**src/rtl/sykt_bus_bridge.sv**
```systemverilog
// sykt_bus_bridge: valid/ready request/response bus to the peripheral's
// edge-sampled saddress/srd/swr register-port protocol.
// Ports: clk, reset (sync, active-high); req_valid/req_ready/req_we/req_addr/
//   req_wdata (request); resp_valid/resp_ready/resp_rdata/resp_err (response);
//   saddress/srd/swr/sdata_wr/sdata_rd (peripheral side).
// Optional feature: define SYKT_BRIDGE_ADDR_CHECK_EN to reject requests to
//   registers that are not legal for the access direction.
module sykt_bus_bridge #(
   parameter int SETUP_CYCLES  = 1,
   parameter int STROBE_CYCLES = 2,
   parameter int HOLD_CYCLES   = 1
) (
   input  logic        clk,
   input  logic        reset,
   input  logic        req_valid,
   output logic        req_ready,
   input  logic        req_we,
   input  logic [15:0] req_addr,
   input  logic [31:0] req_wdata,
   output logic        resp_valid,
   input  logic        resp_ready,
   output logic [31:0] resp_rdata,
   output logic        resp_err,
   output logic [15:0] saddress,
   output logic        srd,
   output logic        swr,
   output logic [31:0] sdata_wr,
   input  logic [31:0] sdata_rd
);

   typedef enum logic [2:0] {
      IDLE,
      SETUP,
      STROBE,
      HOLD,
      RESP
   } state_t;

   localparam logic [3:0] S_LAST = 4'(SETUP_CYCLES - 1);
   localparam logic [3:0] T_LAST = 4'(STROBE_CYCLES - 1);
   localparam logic [3:0] H_LAST = 4'(HOLD_CYCLES - 1);

   state_t     state;
   logic [3:0] cnt;
   logic       we_q;
   logic       err_q;
   logic       req_legal;

`ifdef SYKT_BRIDGE_ADDR_CHECK_EN
   assign req_legal = req_we ? (req_addr == 16'h00C8)
                             : (req_addr == 16'h00C8 ||
                                req_addr == 16'h00D8 ||
                                req_addr == 16'h00E0);
`else
   assign req_legal = 1'b1;
`endif

   always_ff @(posedge clk) begin
      if (reset) begin
         state      <= IDLE;
         cnt        <= '0;
         we_q       <= 1'b0;
         err_q      <= 1'b0;
         req_ready  <= 1'b0;
         resp_valid <= 1'b0;
         resp_rdata <= '0;
         resp_err   <= 1'b0;
         saddress   <= '0;
         sdata_wr   <= '0;
         srd        <= 1'b0;
         swr        <= 1'b0;
      end else begin
         unique case (state)
            IDLE: begin
               req_ready <= 1'b1;
               if (req_valid && req_ready) begin
                  req_ready <= 1'b0;
                  we_q      <= req_we;
                  cnt       <= '0;
                  if (req_legal) begin
                     err_q    <= 1'b0;
                     saddress <= req_addr;
                     sdata_wr <= req_we ? req_wdata : 32'h0;
                     state    <= SETUP;
                  end else begin
                     // Rejected: skip the bus phases, spend one cycle
                     // in HOLD with saddress left untouched.
                     err_q <= 1'b1;
                     state <= HOLD;
                  end
               end
            end
            SETUP: begin
               if (cnt == S_LAST) begin
                  cnt   <= '0;
                  srd   <= ~we_q;
                  swr   <= we_q;
                  state <= STROBE;
               end else begin
                  cnt <= cnt + 4'd1;
               end
            end
            STROBE: begin
               if (cnt == T_LAST) begin
                  cnt <= '0;
                  srd <= 1'b0;
                  swr <= 1'b0;
                  // Peripheral drove sdata_out on the srd rising edge,
                  // so at least one full cycle has passed here.
                  if (!we_q) resp_rdata <= sdata_rd;
                  state <= HOLD;
               end else begin
                  cnt <= cnt + 4'd1;
               end
            end
            HOLD: begin
               if (err_q || cnt == H_LAST) begin
                  cnt        <= '0;
                  resp_valid <= 1'b1;
                  resp_err   <= err_q;
                  state      <= RESP;
               end else begin
                  cnt <= cnt + 4'd1;
               end
            end
            RESP: begin
               if (resp_ready) begin
                  resp_valid <= 1'b0;
                  resp_rdata <= '0;
                  resp_err   <= 1'b0;
                  saddress   <= '0;
                  sdata_wr   <= '0;
                  err_q      <= 1'b0;
                  req_ready  <= 1'b1;
                  state      <= IDLE;
               end
            end
            default: state <= IDLE;
         endcase
      end
   end

endmodule

```
**config.mk**
```make
export PLATFORM = asap7
export DESIGN_NAME = sykt_bus_bridge
export DESIGN_NICKNAME = d
export VERILOG_FILES = /design/src/rtl/sykt_bus_bridge.sv
export SDC_FILE = /design/constraint.sdc
export NUM_CORES = 1
export LEC_CHECK = 0
export BUFFER_PORTS_ARGS = -buffer_cell BUFx2_ASAP7_75t_R
export CAP_MARGIN = 20
export CORE_AREA = 2.5 2.5 14.4 14.6
export CORNER = BC
export CTS_CLUSTER_DIAMETER = 8
export DETAILED_ROUTE_END_ITERATION = 8
export DIE_AREA = 0 0 16.9 17.1
export PLACE_DENSITY = 0.79
export SYNTH_ARGS = -nofsm -noshare
export SYNTH_HDL_FRONTEND = slang
export SYNTH_SLANG_ARGS = --single-unit
```
**constraint.sdc**
```tcl
# times in ps, capacitances in fF
create_clock -name clk -period 210 [get_ports clk]
set_clock_uncertainty 5 [all_clocks]
set_input_delay 42 -clock clk [delete_from_list [all_inputs] [get_ports clk]]
set_output_delay 42 -clock clk [all_outputs]
set_load 10 [all_outputs]
```
**asap7_excerpts/config.mk**
```make
# From asap7/config.mk (excerpt)
# The design's config.mk overrides what is set with ?=.
export DONT_USE_CELLS          = *x1p*_ASAP7* *xp*_ASAP7*
export DONT_USE_CELLS          += SDF* ICG*
export IO_PLACER_H             ?= M4
export IO_PLACER_V             ?= M5
export PLACE_DENSITY ?= 0.60
export MIN_ROUTING_LAYER       ?= M2
export MIN_CLK_ROUTING_LAYER   ?= M4
export MAX_ROUTING_LAYER       ?= M7
```
**asap7_excerpts/tech.lef**
```lef
# From asap7/lef/asap7_tech_1x_201209.lef (excerpt)
LAYER M1
  TYPE ROUTING ;
  DIRECTION VERTICAL ;
  PITCH 0.036 ;
  WIDTH 0.018 ;
END M1
LAYER M2
  TYPE ROUTING ;
  DIRECTION HORIZONTAL ;
  WIDTH 0.018 ;
  PITCH 0.045 0.036 ;
END M2
LAYER M3
  TYPE ROUTING ;
  DIRECTION VERTICAL ;
  PITCH 0.036 ;
  WIDTH 0.018 ;
END M3
LAYER M4
  TYPE ROUTING ;
  DIRECTION HORIZONTAL ;
  PITCH 0.048 ;
  WIDTH 0.024 ;
END M4
LAYER M5
  TYPE ROUTING ;
  DIRECTION VERTICAL ;
  PITCH 0.048 ;
  WIDTH 0.024 ;
END M5
LAYER M6
  TYPE ROUTING ;
  DIRECTION HORIZONTAL ;
  PITCH 0.064 ;
  WIDTH 0.032 ;
END M6
LAYER M7
  TYPE ROUTING ;
  DIRECTION VERTICAL ;
  PITCH 0.064 ;
  WIDTH 0.032 ;
  TYPE ROUTING ;
  DIRECTION VERTICAL ;
END M7
# From asap7/lef/asap7sc7p5t_28_R_1x_220121a.lef (excerpt)
SITE asap7sc7p5t
  CLASS CORE ;
  SIZE 0.054 BY 0.270 ;
END asap7sc7p5t
```
**asap7_excerpts/setRC.tcl**
```tcl
# From asap7/setRC.tcl (excerpt)
# kohm/um and fF/um, for estimates until the routed wires are extracted.
set_layer_rc -layer M2 -resistance 4.62311E-02 -capacitance 1.84542E-01
set_layer_rc -layer M3 -resistance 3.63251E-02 -capacitance 1.53955E-01
set_layer_rc -layer M4 -resistance 2.03083E-02 -capacitance 1.89434E-01
set_layer_rc -layer M5 -resistance 1.93005E-02 -capacitance 1.71593E-01
set_layer_rc -layer M6 -resistance 1.18619E-02 -capacitance 1.76146E-01
set_layer_rc -layer M7 -resistance 1.25311E-02 -capacitance 1.47030E-01
set_wire_rc -signal -resistance 3.23151E-02 -capacitance 1.73323E-01
set_wire_rc -clock -resistance 5.13971E-02 -capacitance 1.44549E-01
```
**asap7_excerpts/cells.lib**
```liberty
/* An excerpt, not the whole library; the values are those that the flow read. Cells: for some kinds
   of gate, the type with the most total area after synthesis of the first run. Some cells of the
   worst setup path after layout of the first run are included. Delay tables are given for some arcs
   of that path, cut to the rows and columns near its slews and loads. The other tables are samples,
   cut to their first index points. All files have the units and conditions of the first. Other
   cells, attributes and tables are omitted. */
/* asap7/lib/NLDM/asap7sc7p5t_AO_RVT_FF_nldm_211120.lib.gz */
library (asap7sc7p5t_AO_RVT_FF_nldm_211120) {
  delay_model : table_lookup;
  capacitive_load_unit (1,ff);
  leakage_power_unit : "1pW";
  time_unit : "1ps";
  voltage_unit : "1V";
  nom_temperature : 0;
  nom_voltage : 0.77;
  operating_conditions (PVT_0P77V_0C) {
    process : 1;
    temperature : 0;
    voltage : 0.77;
  }
  lu_table_template (delay_template_7x7_x1) {
    variable_1 : input_net_transition;
    variable_2 : total_output_net_capacitance;
  }
  cell (AOI21x1_ASAP7_75t_R) {
    area : 0.11664;
    pin (Y) {
      direction : output;
      function : "(!A1 * !B) + (!A2 * !B)";
      timing () {
        related_pin : "A2";
        timing_sense : negative_unate;
        timing_type : combinational;
        cell_fall (delay_template_7x7_x1) {
          index_1 ("5, 10, 20");
          index_2 ("5.76, 11.52");
          values ( \
            "16.2292, 27.7124", \
            "17.2284, 28.7081", \
            "19.2672, 30.7599" \
          );
        }
      }
    }
    pin (A1) {
      direction : input;
      capacitance : 1.23979;
    }
    pin (A2) {
      direction : input;
      capacitance : 1.08977;
    }
    pin (B) {
      direction : input;
      capacitance : 1.24162;
    }
  }
}
/* asap7/lib/NLDM/asap7sc7p5t_INVBUF_RVT_FF_nldm_220122.lib.gz */
library (asap7sc7p5t_INVBUF_RVT_FF_nldm_211120) {
  lu_table_template (delay_template_7x7_x1) {
    variable_1 : input_net_transition;
    variable_2 : total_output_net_capacitance;
  }
  power_lut_template (power_template_7x7_x1) {
    variable_1 : input_transition_time;
    variable_2 : total_output_net_capacitance;
  }
  cell (BUFx6f_ASAP7_75t_R) {
    area : 0.1458;
    pin (Y) {
      direction : output;
      function : "A";
      timing () {
        related_pin : "A";
        timing_sense : positive_unate;
        timing_type : combinational;
        cell_fall (delay_template_7x7_x1) {
          index_1 ("20, 40, 80");
          index_2 ("5.76, 11.52, 23.04");
          values ( \
            "18.0847, 20.795, 25.6444", \
            "22.59, 25.426, 30.38", \
            "28.9333, 31.9833, 37.1106" \
          );
        }
      }
    }
    pin (A) {
      direction : input;
      capacitance : 1.33316;
    }
  }
  cell (INVx1_ASAP7_75t_R) {
    area : 0.04374;
    leakage_power () {
      value : 32.6162;
    }
    pin (Y) {
      direction : output;
      function : "!A";
      internal_power () {
        related_pin : "A";
        rise_power (power_template_7x7_x1) {
          index_1 ("5, 10");
          index_2 ("0.72, 1.44, 2.88");
          values ( \
            "0.156114, 0.160783, 0.164614", \
            "0.150311, 0.153121, 0.155965" \
          );
        }
      }
    }
    pin (A) {
      direction : input;
      capacitance : 0.683716;
    }
  }
}
/* asap7/lib/NLDM/asap7sc7p5t_OA_RVT_FF_nldm_211120.lib.gz */
library (asap7sc7p5t_OA_RVT_FF_nldm_211120) {
  cell (OA21x2_ASAP7_75t_R) {
    area : 0.10206;
    leakage_power () {
      value : 118.393;
    }
    pin (Y) {
      direction : output;
      function : "(A1 * B) + (A2 * B)";
    }
    pin (A1) {
      direction : input;
      capacitance : 0.618357;
    }
    pin (A2) {
      direction : input;
      capacitance : 0.64849;
    }
    pin (B) {
      direction : input;
      capacitance : 0.636321;
    }
  }
}
/* asap7/lib/NLDM/asap7sc7p5t_SIMPLE_RVT_FF_nldm_211120.lib.gz */
library (asap7sc7p5t_SIMPLE_RVT_FF_nldm_250407) {
  lu_table_template (delay_template_7x7) {
    variable_1 : input_net_transition;
    variable_2 : total_output_net_capacitance;
  }
  cell (OR3x1_ASAP7_75t_R) {
    area : 0.08748;
    pin (Y) {
      direction : output;
      function : "(A) + (B) + (C)";
      timing () {
        related_pin : "C";
        timing_sense : positive_unate;
        timing_type : combinational;
        cell_fall (delay_template_7x7) {
          index_1 ("10, 20, 40");
          index_2 ("0.72, 1.44, 2.88");
          values ( \
            "20.6325, 23.1986, 27.4568", \
            "22.3352, 24.8895, 29.1497", \
            "24.8863, 27.5249, 31.9081" \
          );
        }
      }
    }
    pin (A) {
      direction : input;
      capacitance : 0.653695;
    }
    pin (B) {
      direction : input;
      capacitance : 0.613187;
    }
    pin (C) {
      direction : input;
      capacitance : 0.646268;
    }
  }
}
/* asap7/lib/NLDM/asap7sc7p5t_SEQ_RVT_FF_nldm_220123.lib */
library (asap7sc7p5t_SEQ_RVT_FF_nldm_220123) {
  lu_table_template (delay_template_7x7) {
    variable_1 : input_net_transition;
    variable_2 : total_output_net_capacitance;
  }
  power_lut_template (passive_power_template_7x1) {
    variable_1 : input_transition_time;
  }
  cell (DFFHQNx1_ASAP7_75t_R) {
    area : 0.2916;
    leakage_power () {
      value : 150.698;
    }
    pin (QN) {
      direction : output;
      function : "IQN";
      timing () {
        related_pin : "CLK";
        timing_sense : non_unate;
        timing_type : rising_edge;
        cell_rise (delay_template_7x7) {
          index_1 ("10, 20, 40");
          index_2 ("2.88, 5.76, 11.52");
          values ( \
            "44.0722, 53.2093, 69.1807", \
            "46.6707, 55.7888, 71.7458", \
            "50.3807, 59.4977, 75.4545" \
          );
        }
      }
    }
    pin (CLK) {
      direction : input;
      capacitance : 0.52201;
      internal_power () {
        when : "(!D * !QN)";
        fall_power (passive_power_template_7x1) {
          index_1 ("5, 10, 20");
          values ( \
            "0.729938, 0.724046, 0.718802" \
          );
        }
      }
    }
    pin (D) {
      direction : input;
      capacitance : 0.62135;
    }
    ff (IQN,IQNN) {
      clocked_on : "CLK";
      next_state : "!D";
    }
  }
}
```
# Word level (Yosys, flattened, before mapping)
# Cells that the tools add are included.
word_totals:
  register_bits: 94
  in_bits: 85
  output_inout_bits: 85
  elab_cells: 78
classes:
  n_addsub: 1
  eq_ne: 11
  n_mux: 36
  bitwise_logic: 1
  reduce_logical: 17
op_table:
  columns: ["op", "n"]
  rows:
  - ["two-way mux 32 bit", 5]
  - ["case mux 32 bit (2 select lines)", 2]
  - ["two-way mux 16 bit", 2]
  - ["case mux 16 bit (2 select lines)", 1]
  - ["two-way mux 4 bit", 4]
  - ["case mux 4 bit (4 select lines)", 1]
  - ["two-way mux 3 bit", 5]
  - ["case mux 3 bit (5 select lines)", 1]
  - ["inequality test 2 bit (second input constant)", 6]
  - ["case mux 1 bit (2 select lines)", 6]
  - ["two-way mux 1 bit", 9]
  - ["AND reduction 3 bit", 3]
  - ["nonzero test 2 bit", 4]
  - ["== test 3 x 2 -> 1 bit (second input constant)", 2]
  - ["AND reduction 2 bit", 3]
  - ["AND reduction 5 bit", 1]
  - ["adder 4 x 1 -> 4 bit (second input constant)", 1]
  - ["== test 4 x 1 -> 1 bit (second input constant)", 1]
  - ["logical NOT 4 bit", 1]
  - ["AND reduction 4 bit", 1]
  - ["nonzero test 4 bit", 1]
  - ["== test 3 x 1 -> 1 bit (second input constant)", 1]
  - ["== test 3 bit (second input constant)", 1]
  - ["logical NOT 3 bit", 1]
  - ["3 further kinds", 3]

# Depth between registers and ports, before layout
# Gate-level depths: netlist of the first run.
depth:
  word_depth: 4
  ltp_mapped: 8
  depth_no_buf: 5

# Worst setup path after synthesis of the first run
# OpenSTA, ideal clock, no wires.
synth_path:
  kind: "register to register"
  start: "register state[2]"
  end: "register sdata_wr[17]"
  setup_ps: 15.1
  t_arrival_ps: 187.2
  t_required_ps: 189.9
  slack_ps: 2.8
  path_stages_with_launch: 7
  path_buffers: 1
  period_less_slack_ps: 207.2
  cell_sequence: "DFFHQNx1 INVx1 NAND2x1 AND2x2 BUFx2 AND3x1 OA21x2"
synth_via:
  elab_chain_cells: 3
  elab_cells_between_ends: 7
  classes_between: "3 x eq/ne; 1 x mux; 3 x reduce/logical"
synth_lines:
  columns: ["item", "line_no", "source"]
  rows:
  - ["from (decl)", "43", "state_t state;"]
  - ["from (signal assigned)", "60", "state <= IDLE;"]
  - ["from (signal assigned)", "84", "state <= SETUP;"]
  - ["from (signal assigned)", "89", "state <= HOLD;"]
  - ["== test 3 bit / logical NOT 3 bit (equally long branches)", "73", "unique case (state)"]
  - ["inequality test 2 bit (no line) / nonzero test 2 bit (equally long branches)", null, null]
  - ["AND reduction 3 bit (no line)", null, null]
  - ["to (signal assigned)", "83", "sdata_wr <= req_we ? req_wdata : 32'h0;"]
  - ["to (decl)", "27", "output logic [31:0] sdata_wr,"]
# Parallel ways exist; a longest one is shown, timed or not.
# A chain may end at the register's enable or synchronous reset.

# Worst setup path after layout of the first run
layout_path:
  start: "register state[0]"
  end: "register resp_rdata[6]"
layout_via:
  elab_chain_cells: 3
  elab_cells_between_ends: 8
  classes_between: "5 x eq/ne; 1 x mux; 2 x reduce/logical"
layout_lines:
  columns: ["item", "line_no", "source"]
  rows:
  - ["== test 3 x 2 -> 1 bit / == test 3 bit (equally long branches)", "73", null]
  - ["inequality test 2 bit (no line) / nonzero test 2 bit (equally long branches)", null, null]
  - ["AND reduction 4 bit (no line)", null, null]
  - ["to (signal assigned)", "110", "if (!we_q) resp_rdata <= sdata_rd;"]
  - ["to (decl)", "22", "output logic [31:0] resp_rdata,"]
# Parallel ways exist; a longest one is shown, timed or not.

# Cells and area after synthesis of the first run, for the excerpt's cell types
synth_cells_by_type:
  columns: ["cell", "n", "total_area_um2"]
  rows:
  - ["DFFHQNx1", 92, 26.827]
  - ["INVx1", 127, 5.555]
  - ["OA21x2", 51, 5.205]
  - ["AOI21x1", 37, 4.316]
  - ["OR3x1", 39, 3.412]
  - ["BUFx6f", 8, 1.166]
  - ["other types (21)", 199, 17.904]
  - ["all cells", 553, 64.385]

# Worst setup path after layout of the first run, arc by arc
# Loads are pin plus wire capacitance. Wire resistance can move a delay away from a plain table lookup.
layout_path_start:
  kind: "register to register"
  launch_clock_arrival_ps: 48.0
layout_arcs:
  columns: ["cell", "arc", "edge_in_out", "input_wire_delay_ps", "input_transition_ps", "load_cap_fF", "cell_delay_ps", "t_out_ps"]
  rows:
  - ["DFFHQNx1", "CLK -> QN", "rise -> rise", 0.0, 20.6, 3.01, 47.1, 95.2]
  - ["BUFx3", "A -> Y", "rise -> rise", 0.1, 26.8, 5.01, 20.6, 115.8]
  - ["AND2x2", "A -> Y", "rise -> rise", 0.6, 14.2, 1.98, 17.3, 133.7]
  - ["AND2x2", "B -> Y", "rise -> rise", 0.1, 10.9, 2.49, 18.0, 151.8]
  - ["AOI21x1", "A2 -> Y", "rise -> fall", 0.2, 11.7, 6.06, 17.8, 169.8]
  - ["BUFx6f", "A -> Y", "fall -> fall", 1.0, 32.4, 19.86, 24.4, 195.2]
  - ["OR3x1", "C -> Y", "fall -> fall", 6.6, 30.9, 1.24, 25.5, 227.3]
  - ["AOI21x1", "A2 -> Y", "fall -> rise", 0.1, 11.7, 0.90, 9.5, 237.0]
layout_capture:
  t_arrival_ps: 237.1
  t_required_ps: 242.0
  slack_ps: 4.9

==> summary.txt, run 1 <==
Synth
  • Sequential area share after synthesis: 41.7%
  • Average cell area after synthesis: roughly 0.12 µm²
  • Synthesized flop and latch total: 92
  • Ys Warns: 1
  • Syn Nets: between 600 and 700
  • Cell area after synthesis: around 64 µm²
  • Mapped Cells: about 550
  • Distinct cells, synth: 27

Detailed routing
  • DRC Markers: 0
  • M3 WL: 640 µm
  • Total routed wirelength: 1.61 mm
  • DR WL M4: 326 µm
  • Antenna-violating nets left: 0
  • Vias: 4983
  • WL/cell: 1.98 µm
  • Initial drt markers: 172
  • First-pass DRT Iterations: 4
  • DR vias/cell: 6.13
  • M2 Routed Length: 533 µm

Flow run
  • Max-cap violations: 0

Final layout
  • N_diodes: 0
  • Most frequent cells in the layout: BUFx2 (168), INVx1 (127), DFFHQNx1 (92), OA21x2 (51)
  • FILL cells: 734
  • Final Non-Filler Cells: 813
  • Most common library cell in the layout ignoring fill and taps: BUFx2
  • Area growth syn-to-layout: 25.3%
  • Ratio of cells with drive above 1 in the final layout: 37.8%
  • # nets final: 805

Timing
  • Fin crit period: ~210 ps
  • Final setup vio count: 0
  • Hold Fails Final Rpt: 0
  • Max-slew violation count: 0
  • Unrepaired setup endpoints after global routing: yes
  • Final period util: just under 100%
  • Final TNS setup: 0 ps
  • Fmax: 4.88 GHz
  • Relative slew slack: 63.8%
  • Least-Margin Pin Slew: between 100 and 150 ps

Worst hold path
  • Hold/Removal Path Class: input port to register
  • Hold Path Depth: 4
  • Hold Startpoint: sdata_rd[1]
  • Hold Path Sink: resp_rdata[1]

CTS
  • Setup Fix Bufs, Post-CTS: 0
  • Hold_buf cts: 0
  • H-tree levels: 3
  • Root Buffer: BUFx4
  • Clock Sinks: between 90 and 100
  • Clock-pin transition on the worst setup and hold timing paths: 22 ps
  • Post_cts resized: 0
  • Bufs on Longest Clock Path: 2
  • CTS buffer count: 9
  • Clock Latency Late Sink: 49 ps
  • CTS tree: done

GRT
  • Largest net degree at the start of global routing: 43
  • First-pass GRT wire length: 2.45 mm
  • Total GRT Usage: approximately 6.7%
  • Grt ovf: 0
  • Vias in the first global route: a little under 5000

Floorplanning
  • Core outline area: 140 µm²
  • Die W: between 15 and 20 µm
  • Initial Util: approximately 46%
  • Ports: 170
  • Die height: 17.1 µm
  • Std-Cell Rows: 44
  • Full die area: 289 µm²

Power
  • Maximum resistive drop on vdd: 0.0116 V
  • Pleak: 51.8 nW
  • P per Cell Area: 35500 mW/mm²

Worst setup path
  • Worst-path maximum fanout: 20
  • Setup CP Type: register to register
  • Reg2Reg Setup Slack: 5 ps
  • R2R Path Start: state[0]
  • CP endpoint kind: register
  • Setup crit start: state[0]
  • WP data required: between 200 and 250 ps
  • Worst setup SP type: register
  • R2R depth: 7
  • Critical Path AT: between 200 and 250 ps
  • FF-to-FF End: resp_rdata[6]

Placed design
  • IO buf count: between 150 and 200
  • DP HPWL: 1.29 mm
  • Placed cells: 797
  • GPL Wtd Cong: 0.568

Run status
  • Status: finished, final reports clean
[layer usage]
layer  track usage (%)  share of wire [%]
M7                   0                  0
M6                   0                  0
M5                3.55                6.9
M4                6.71                 20
M3                11.2                 40
M2                12.2                 33
[worst max-delay path by stage]
stage	end	slack, ps	depth (start not counted)
after CTS	resp_rdata[6]	5	6
after global routing	resp_rdata[12]	-0.2	7
final	resp_rdata[6]	5	7
after detailed placement	saddress[9]	7	7
after global placement	saddress[11]	11	7
after floorplan	sdata_wr[17]	3	6
[kinds of logic (layout without fill, tap and decap cells)]
family	Yosys count	count (layout)	synth area share (%)
other	1	1	0.0679
AO/OA/AOI/OAI	99	99	17.0
AND/OR/NAND/NOR	197	197	27.2
buffers and inverters	162	334	13.6
XOR/XNOR	2	2	0.498
flip-flops	92	92	41.7
[stage by stage]
step | total power [mW] | worst slack (ps) | hold slack [ps] | cell area (µm²) | util, %
after floorplan | 2.21 | 2.76 | 37.3 | 64.4 | -
after global placement | 2.41 | 10.8 | 38.5 | 78.6 | 55.9
after detailed placement | 2.43 | 7.07 | 39.6 | 78.6 | 55.9
after CTS | 2.88 | 5.26 | 4.61 | 80.7 | 57.4
after global routing | 2.95 | -0.155 | 3.92 | 80.7 | 57.4
final | 2.86 | 4.92 | 7.07 | 80.7 | 57.4
[state kept, by name, summed over array words and instances (netlist names)]
name and count:
cnt 4, req_ready 1, resp_rdata 32, resp_valid 1, saddress 16, sdata_wr 32
srd 1, state 3, swr 1, we_q 1
[cell type report]
type                            instances  area, µm²  area share, %
Multi-Input combinational cell        298       28.8           35.7
Tap cell                               88       2.57           3.18
Timing Repair Buffer                  191       14.8           18.4
Tie cell                                1     0.0437         0.0542
Clock buffer                           11       1.59           1.97
Inverter                              127       5.55           6.88
Sequential cell                        92       26.8           33.2
Clock inverter                          5      0.481          0.596
[power breakdown]
group	internal, mW	switching, mW	total (mW)
Clock	0.216	0.250	0.466
Sequential	0.880	0.0912	0.971
Combinational	0.510	0.917	1.43
Total	1.61	1.26	2.86
[cells in the mapped netlist]
cell type	number	area share, %
NAND3x1	1	0.25
AND2x2	8	1.1
AOI21x1	37	6.7
AO21x1	2	0.27
NOR2x1	50	6.8
AND3x1	51	6.9
OA211x2	3	0.54
OR4x1	4	0.63
AO32x1	1	0.18
BUFx2	23	2.6
BUFx3	4	0.54
AND4x1	1	0.16
AO221x1	1	0.23
INVx1	127	8.6
BUFx6f	8	1.8
OA21x2	51	8.1
AOI211x1	2	0.54
OAI22x1	1	0.23
OAI21x1	1	0.18
XNOR2x2	2	0.50
DFFHQNx1	92	42
AND2x4	1	0.23
NAND2x1	40	5.4
NOR2x2	1	0.23
AND5x1	1	0.18
OR3x1	39	5.3
TIELOx1	1	0.068
[worst max-delay path: stages (launching register included)]
cell	delay (ps)
DFFHQNx1	47
BUFx3	21
AND2x2	17
AND2x2	18
AOI21x1	18
BUFx6f	24
OR3x1	26
AOI21x1	10
No activity file was read; power rests on OpenSTA's default activity.
==> run 2: changes to the inputs <==
--- a/config.mk
+++ b/config.mk
@@ -9,10 +9,11 @@
 export CAP_MARGIN = 20
 export CORE_AREA = 2.5 2.5 14.4 14.6
 export CORNER = BC
-export CTS_CLUSTER_DIAMETER = 8
+export CTS_CLUSTER_DIAMETER = 40
 export DETAILED_ROUTE_END_ITERATION = 8
 export DIE_AREA = 0 0 16.9 17.1
 export PLACE_DENSITY = 0.79
+export SETUP_SLACK_MARGIN = 30.0
 export SYNTH_ARGS = -nofsm -noshare
 export SYNTH_HDL_FRONTEND = slang
 export SYNTH_SLANG_ARGS = --single-unit
==> summary.txt, run 2 (same netlist as run 1, synthesis figures left out) <==
Timing
  • Final TNS setup: 0 ps (unchanged)
  • Final setup vio count: 0 (unchanged)
  • Final period util: 94.6% (was 97.7%)
  • Least-Margin Pin Slew: 88.3 ps (was 116 ps)
  • Max-slew violation count: 0 (unchanged)
  • Fin crit period: 199 ps (was 205 ps)
  • Unrepaired setup endpoints after global routing: yes (unchanged)
  • Fmax: 5.03 GHz (was 4.88 GHz)
  • Relative slew slack: 72.4% (was 63.8%)
  • Fin Hold WS: 8.09 ps (was 7.07 ps)
  • Final WS setup: 11.3 ps (was 4.92 ps)
  • Hold Fails Final Rpt: 0 (unchanged)

Power
  • Maximum resistive drop on vdd: 0.0131 V (was 0.0116 V)
  • Switching pwr: 1.41 mW (was 1.26 mW)
  • Power Internal: 2.11 mW (was 1.61 mW)
  • Final Power: 3.52 mW (was 2.86 mW)
  • P per Cell Area: 39300 mW/mm² (was 35500 mW/mm²)
  • Seq pwr share: 27.6% (was 33.9%)
  • Comb pwr share: 60.1% (was 49.8%)
  • Clock Power Share: 12.2% (was 16.3%)
  • Switching portion of total power: 40.1% (was 43.9%)
  • Pleak: 62.9 nW (was 51.8 nW)

CTS
  • Bufs on Longest Clock Path: 2 (unchanged)
  • Clock Sinks: 92 (unchanged)
  • Hold_buf cts: 0 (unchanged)
  • CTS buffer count: 9 (unchanged)
  • Clock Latency Late Sink: 49 ps (about the same)
  • Clock-pin transition on the worst setup and hold timing paths: 20 ps (was 22 ps)
  • CTS tree: done (unchanged)
  • Root Buffer: BUFx4 (unchanged)
  • H-tree levels: 3 (unchanged)

Floorplanning
  • Die W: 16.9 µm (unchanged)
  • Die height: 17.1 µm (unchanged)
  • Full die area: 289 µm² (unchanged)
  • Initial Util: 45.8% (unchanged)
  • Core outline area: 140 µm² (unchanged)
  • Ports: 170 (unchanged)
  • Std-Cell Rows: 44 (unchanged)

Final layout
  • Most frequent cells in the layout: BUFx2 (139), INVx1 (125), DFFHQNx1 (90), BUFx3 (61) (was BUFx2 (168), INVx1 (127), DFFHQNx1 (92), OA21x2 (51))
  • N_diodes: 0 (unchanged)
  • Most common library cell in the layout ignoring fill and taps: BUFx2 (unchanged)
  • Largest registers: resp_rdata (32), sdata_wr (32), saddress (16) (unchanged)
  • Area growth syn-to-layout: 39.1% (was 25.3%)
  • Ratio of cells with drive above 1 in the final layout: 43.7% (was 37.8%)
  • Final Non-Filler Cells: 866 (was 813)
  • # nets final: 858 (was 805)

GRT
  • Vias in the first global route: 5099 (was 4837)
  • Grt ovf: 0 (unchanged)
  • Largest net degree at the start of global routing: 53 (was 43)
  • Total GRT Usage: 7.23% (was 6.71%)
  • First-pass GRT wire length: 2.67 mm (was 2.45 mm)

Detailed routing
  • DRC Markers: 0 (unchanged)
  • First-pass DRT Iterations: 4 (unchanged)
  • Total routed wirelength: 1.78 mm (was 1.61 mm)
  • Vias: 5228 (was 4983)
  • WL/cell: 2.05 µm (was 1.98 µm)
  • Initial drt markers: 157 (was 172)
  • Antenna-violating nets left: 0 (unchanged)
  • DR vias/cell: 6.04 (was 6.13)

Worst setup path
  • WP data required: 241 ps (was 242 ps)
  • Setup CP Type: register to register (unchanged)
  • Most frequent CP cell: BUFx6f
  • Crit path capture: resp_rdata[17] (was resp_rdata[6])
  • Setup crit start: state[0] (unchanged)
  • R2R depth: 8 (was 7)
  • R2R Path Start: state[0] (unchanged)
  • Worst setup SP type: register (unchanged)
  • Worst path bufs/invs: 3 (was 2)
  • Critical Path AT: 230 ps (was 237 ps)
  • Family with the most delay on the worst path: simple AND/OR/NAND/NOR gates (unchanged)
  • Reg2Reg Setup Slack: 11 ps (was 5 ps)
  • Total stage count of the critical path: 8 (was 7)
  • FF-to-FF End: resp_rdata[17] (was resp_rdata[6])
  • CP max-delay cell: DFFHQNx1 (unchanged)
  • CP peak stage delay: 47 ps (about the same)
  • Worst-path maximum fanout: 7 (was 20)
  • CP endpoint kind: register (unchanged)
  • Crit-path cells: AND2x4 -> BUFx6f -> AND5x2 -> AOI21x1 -> BUFx6f -> BUFx6f -> OR3x1 -> AOI21x1 (was BUFx3 -> AND2x2 -> AND2x2 -> AOI21x1 -> BUFx6f -> OR3x1 -> AOI21x1)

Placed design
  • DP HPWL: 1.28 mm (was 1.29 mm)
  • Dpl ws: 3.90 ps (was 7.07 ps)
  • GPL Wtd Cong: 0.564 (was 0.568)
  • IO buf count: 168 (unchanged)
  • Placed cells: 799 (was 797)

Flow run
  • Max-cap violations: 0 (unchanged)

Run status
  • Status: finished, final reports clean (unchanged)

Worst hold path
  • Hold/Removal Path Class: input port to register (unchanged)
run 2: changes by cell type in the layout (fill, tap and decap cells not counted), sizes merged:
cell	change
INV	-3
BUF	+56
run 2: through the flow:
stage	utilization (%)	area [µm²]
3_5_place_dp	56.3	79.1
4_1_cts	61.6	86.6
3_3_place_gp	56.3	79.1
6_report	63.7	89.6
2_1_floorplan	-	65.0
5_1_grt	63.7	89.6
run 2: power by group through the flow:
stage          Clock [mW]  Combinational, mW  Sequential [mW]
4_1_cts             0.436               1.93            0.971
2_1_floorplan           0               1.28            0.991
3_3_place_gp            0               1.43            0.996
3_5_place_dp            0               1.44            0.997
5_1_grt             0.453               2.18            0.980
6_report            0.431               2.12            0.974
run 2: final cells by class:
class	instances	area, µm²
inverter	127	5.58
tie	1	0.0437
sequential	92	26.9
fill	687	50.9
clock buffer	14	1.74
timing repair buffer	244	23.1
clock inverter	2	0.146
multi-input combinational	298	29.5
tap	88	2.57
run 2: worst register-to-register path, delay by kind of cell (launching register included):
family,cells,stage delay [ps]
and+or+nand+nor,3,67
buffers and inverters,3,48
DFF,1,47
AOI/OAI and AO/OA,2,20
run 2: repair_timing:
item	4_1_cts	5_1_grt
setup buffers	21	13
gates cloned	15	2
gates resized for setup	52	54
setup endpoints to repair	84	114
pin swaps	41	31
run 2: how the worst min path moves through the flow:
| stage | from | endpoint | slack (ps) | cells past startpoint |
|---|---|---|---|---|
| 2_1_floorplan | srd | srd | 37 | 2 |
| 3_3_place_gp | srd | srd | 38 | 2 |
| 3_5_place_dp | swr | swr | 39 | 2 |
| 4_1_cts | reset | state[0] | 6 | 2 |
| 5_1_grt | reset | cnt[0] | 6 | 2 |
| 6_report | reset | cnt[0] | 8 | 2 |
run 2: routing by layer:
metal / global-route usage, % / wire length, µm
M7: 0 / 0
M3: 12.3 / 717
M5: 3.45 / 126
M4: 6.75 / 329
M6: 0 / 0
M2: 13.6 / 602
==> run 3: changes to the inputs <==
--- a/config.mk
+++ b/config.mk
@@ -5,13 +5,14 @@
 export SDC_FILE = /design/constraint.sdc
 export NUM_CORES = 1
 export LEC_CHECK = 0
-export BUFFER_PORTS_ARGS = -buffer_cell BUFx2_ASAP7_75t_R
+export BUFFER_PORTS_ARGS = -buffer_cell BUFx4_ASAP7_75t_R
 export CAP_MARGIN = 20
 export CORE_AREA = 2.5 2.5 14.4 14.6
 export CORNER = BC
 export CTS_CLUSTER_DIAMETER = 40
 export DETAILED_ROUTE_END_ITERATION = 8
 export DIE_AREA = 0 0 16.9 17.1
+export GPL_TIMING_DRIVEN = 1
 export PLACE_DENSITY = 0.79
 export SETUP_SLACK_MARGIN = 30.0
 export SYNTH_ARGS = -nofsm -noshare
==> summary.txt, run 3 (same netlist as run 1, synthesis figures left out) <==
Worst setup path
  • Crit-path cells: BUFx6f -> NAND2x2 -> AO21x2 -> NOR2x2 -> BUFx6f -> BUFx12f -> AND3x1 -> OA21x2 (was AND2x4 -> BUFx6f -> AND5x2 -> AOI21x1 -> BUFx6f -> BUFx6f -> OR3x1 -> AOI21x1)
  • R2R depth: 8 (unchanged)
  • Worst path bufs/invs: 3 (unchanged)
  • CP peak stage delay: 56 ps (was 47 ps)
  • Worst-path maximum fanout: 12 (was 7)
  • Most frequent CP cell: BUFx6f (unchanged)
  • CP endpoint kind: register (unchanged)
  • WP data required: 245 ps (was 241 ps)
  • Total stage count of the critical path: 8 (unchanged)
  • CP max-delay cell: DFFHQNx2 (was DFFHQNx1)
  • Worst setup SP type: register (unchanged)
  • Family with the most delay on the worst path: flip-flops (was simple AND/OR/NAND/NOR gates)
  • Setup CP Type: register to register (unchanged)
  • Critical Path AT: 234 ps (was 230 ps)

Detailed routing
  • First-pass DRT Iterations: 3 (was 4)
  • WL/cell: 2.11 µm (was 2.05 µm)
  • DRC Markers: 0 (unchanged)
  • Total routed wirelength: 1.79 mm (was 1.78 mm)
  • Initial drt markers: 122 (was 157)
  • Antenna-violating nets left: 0 (unchanged)
  • DR vias/cell: 6.25 (was 6.04)
  • Vias: 5303 (was 5228)

GRT
  • Largest net degree at the start of global routing: 53 (unchanged)
  • GR Util M3: 11.8% (was 12.3%)
  • M4 GRT Util: 6.27% (was 6.75%)
  • Vias in the first global route: 4877 (was 5099)
  • Grt ovf: 0 (unchanged)
  • Busiest grt layer: M2 (unchanged)
  • M2 Resource Use GR: 14.5% (was 13.6%)
  • Total GRT Usage: 7.22% (was 7.23%)
  • First-pass GRT wire length: 2.65 mm (was 2.67 mm)

Final layout
  • N_diodes: 0 (unchanged)
  • Largest registers: resp_rdata (32), sdata_wr (32), saddress (16) (unchanged)
  • Ratio of cells with drive above 1 in the final layout: 41.8% (was 43.7%)
  • Area growth syn-to-layout: 40.6% (was 39.1%)
  • Most frequent cells in the layout: BUFx4 (177), INVx1 (124), DFFHQNx1 (90), OA21x2 (51) (was BUFx2 (139), INVx1 (125), DFFHQNx1 (90), BUFx3 (61))
  • Most common library cell in the layout ignoring fill and taps: BUFx4 (was BUFx2)
  • Final core occ: 64.4% (was 63.7%)
  • # nets final: 841 (was 858)

CTS
  • CTS tree: done (unchanged)
  • Clock Sinks: 92 (unchanged)
  • Bufs on Longest Clock Path: 2 (unchanged)
  • Clock-pin transition on the worst setup and hold timing paths: 20 ps (about the same)
  • CTS buffer count: 9 (unchanged)
  • Root Buffer: BUFx4 (unchanged)
  • H-tree levels: 3 (unchanged)
  • Clock Latency Late Sink: 48 ps (was 49 ps)

Floorplanning
  • Die height: 17.1 µm (unchanged)
  • Die W: 16.9 µm (unchanged)
  • Initial Util: 45.8% (unchanged)
  • Core outline area: 140 µm² (unchanged)
  • Std-Cell Rows: 44 (unchanged)
  • Ports: 170 (unchanged)
  • Full die area: 289 µm² (unchanged)

Worst hold path
  • Hold Path Depth: 2 (unchanged)
  • Hold/Removal Path Class: input port to register (unchanged)

Timing
  • Fmax: 5.03 GHz (about the same)
  • Final TNS setup: 0 ps (unchanged)
  • Fin crit period: 199 ps (about the same)
  • Max-slew violation count: 0 (unchanged)
  • Unrepaired setup endpoints after global routing: yes (unchanged)
  • Least-Margin Pin Slew: 106 ps (was 88.3 ps)
  • Final period util: 94.7% (was 94.6%)
  • Hold Fails Final Rpt: 0 (unchanged)
  • Relative slew slack: 67.0% (was 72.4%)
  • Final setup vio count: 0 (unchanged)

Placed design
  • DP HPWL: 1.31 mm (was 1.28 mm)
  • IO buf count: 168 (unchanged)
  • GPL Wtd Cong: 0.566 (was 0.564)

Power
  • Maximum resistive drop on vdd: 0.0116 V (was 0.0131 V)
  • P per Cell Area: 35900 mW/mm² (was 39300 mW/mm²)
  • Pleak: 64.1 nW (was 62.9 nW)

Run status
  • Status: finished, final reports clean (unchanged)

Flow run
  • Max-cap violations: 0 (unchanged)
==> run 3: cell types whose count changed in the layout (fill, tap and decap cells not counted), sizes merged <==
| cell | previous run | this run |
|---|---|---|
| BUF | 258 | 241 |
| NOR2 | 51 | 52 |
| INV | 129 | 127 |
==> run 3: what timing repair did <==
item,CTS,global route
pin swaps,25,21
gates resized for setup,37,16
hold buffers,0,0
cloned,11,2
setup endpoints to repair,82,84
setup buffers,15,10
==> run 3: stage by stage <==
stage                     cells  worst slack (ps)  hold WS (ps)  area [µm²]  total power [mW]
final                       848              11.2          12.7        90.5              3.25
after global routing        848              8.63          10.5        90.5              3.34
after CTS                   836              13.9          10.6        89.0              3.22
after detailed placement    795              8.94          39.1        83.6              2.52
after global placement      795              10.9          38.4        83.6              2.51
after floorplan             553              17.2          37.3        65.0              2.27
==> run 3: where the power goes <==
part           internal (mW)  switching [mW]  total [mW]
registers              0.882          0.0913       0.973
logic                  0.833            1.02        1.85
clock network          0.212           0.215       0.427
total                   1.93            1.32        3.25
==> run 3: path summary, 6_finish.rpt <==
check	from	slack [ps]	end
max	state[1]	11	sdata_wr[11]
min	reset	13	resp_rdata[20]
max reg2reg	state[1]	11	sdata_wr[11]
min reg2reg	srd	39	srd
==> run 3: worst reg2reg max path: stages (launching register included) <==
cell      delay (ps)
DFFHQNx2          56
BUFx6f            18
NAND2x2            6
AO21x2            25
NOR2x2            13
BUFx6f            17
BUFx12f           14
AND3x1            21
OA21x2            15
==> run 3: layout make-up <==
| cell class | instances | area (µm²) |
|---|---|---|
| tie | 1 | 0.0437 |
| sequential | 92 | 26.9 |
| inverter | 127 | 5.60 |
| timing repair buffer | 226 | 24.2 |
| multi-input combinational | 299 | 29.5 |
| fill | 702 | 50.0 |
| tap | 88 | 2.57 |
| clock buffer | 15 | 1.85 |
==> run 3: layer usage <==
layer	vias to the layer above	part of all wire [%]	wire, µm
M7	-	0	0
M5	0	6.7	120
M1	2117	-	-
M4	101	19	337
M2	2708	34	614
M6	0	0	0
M3	377	40	717
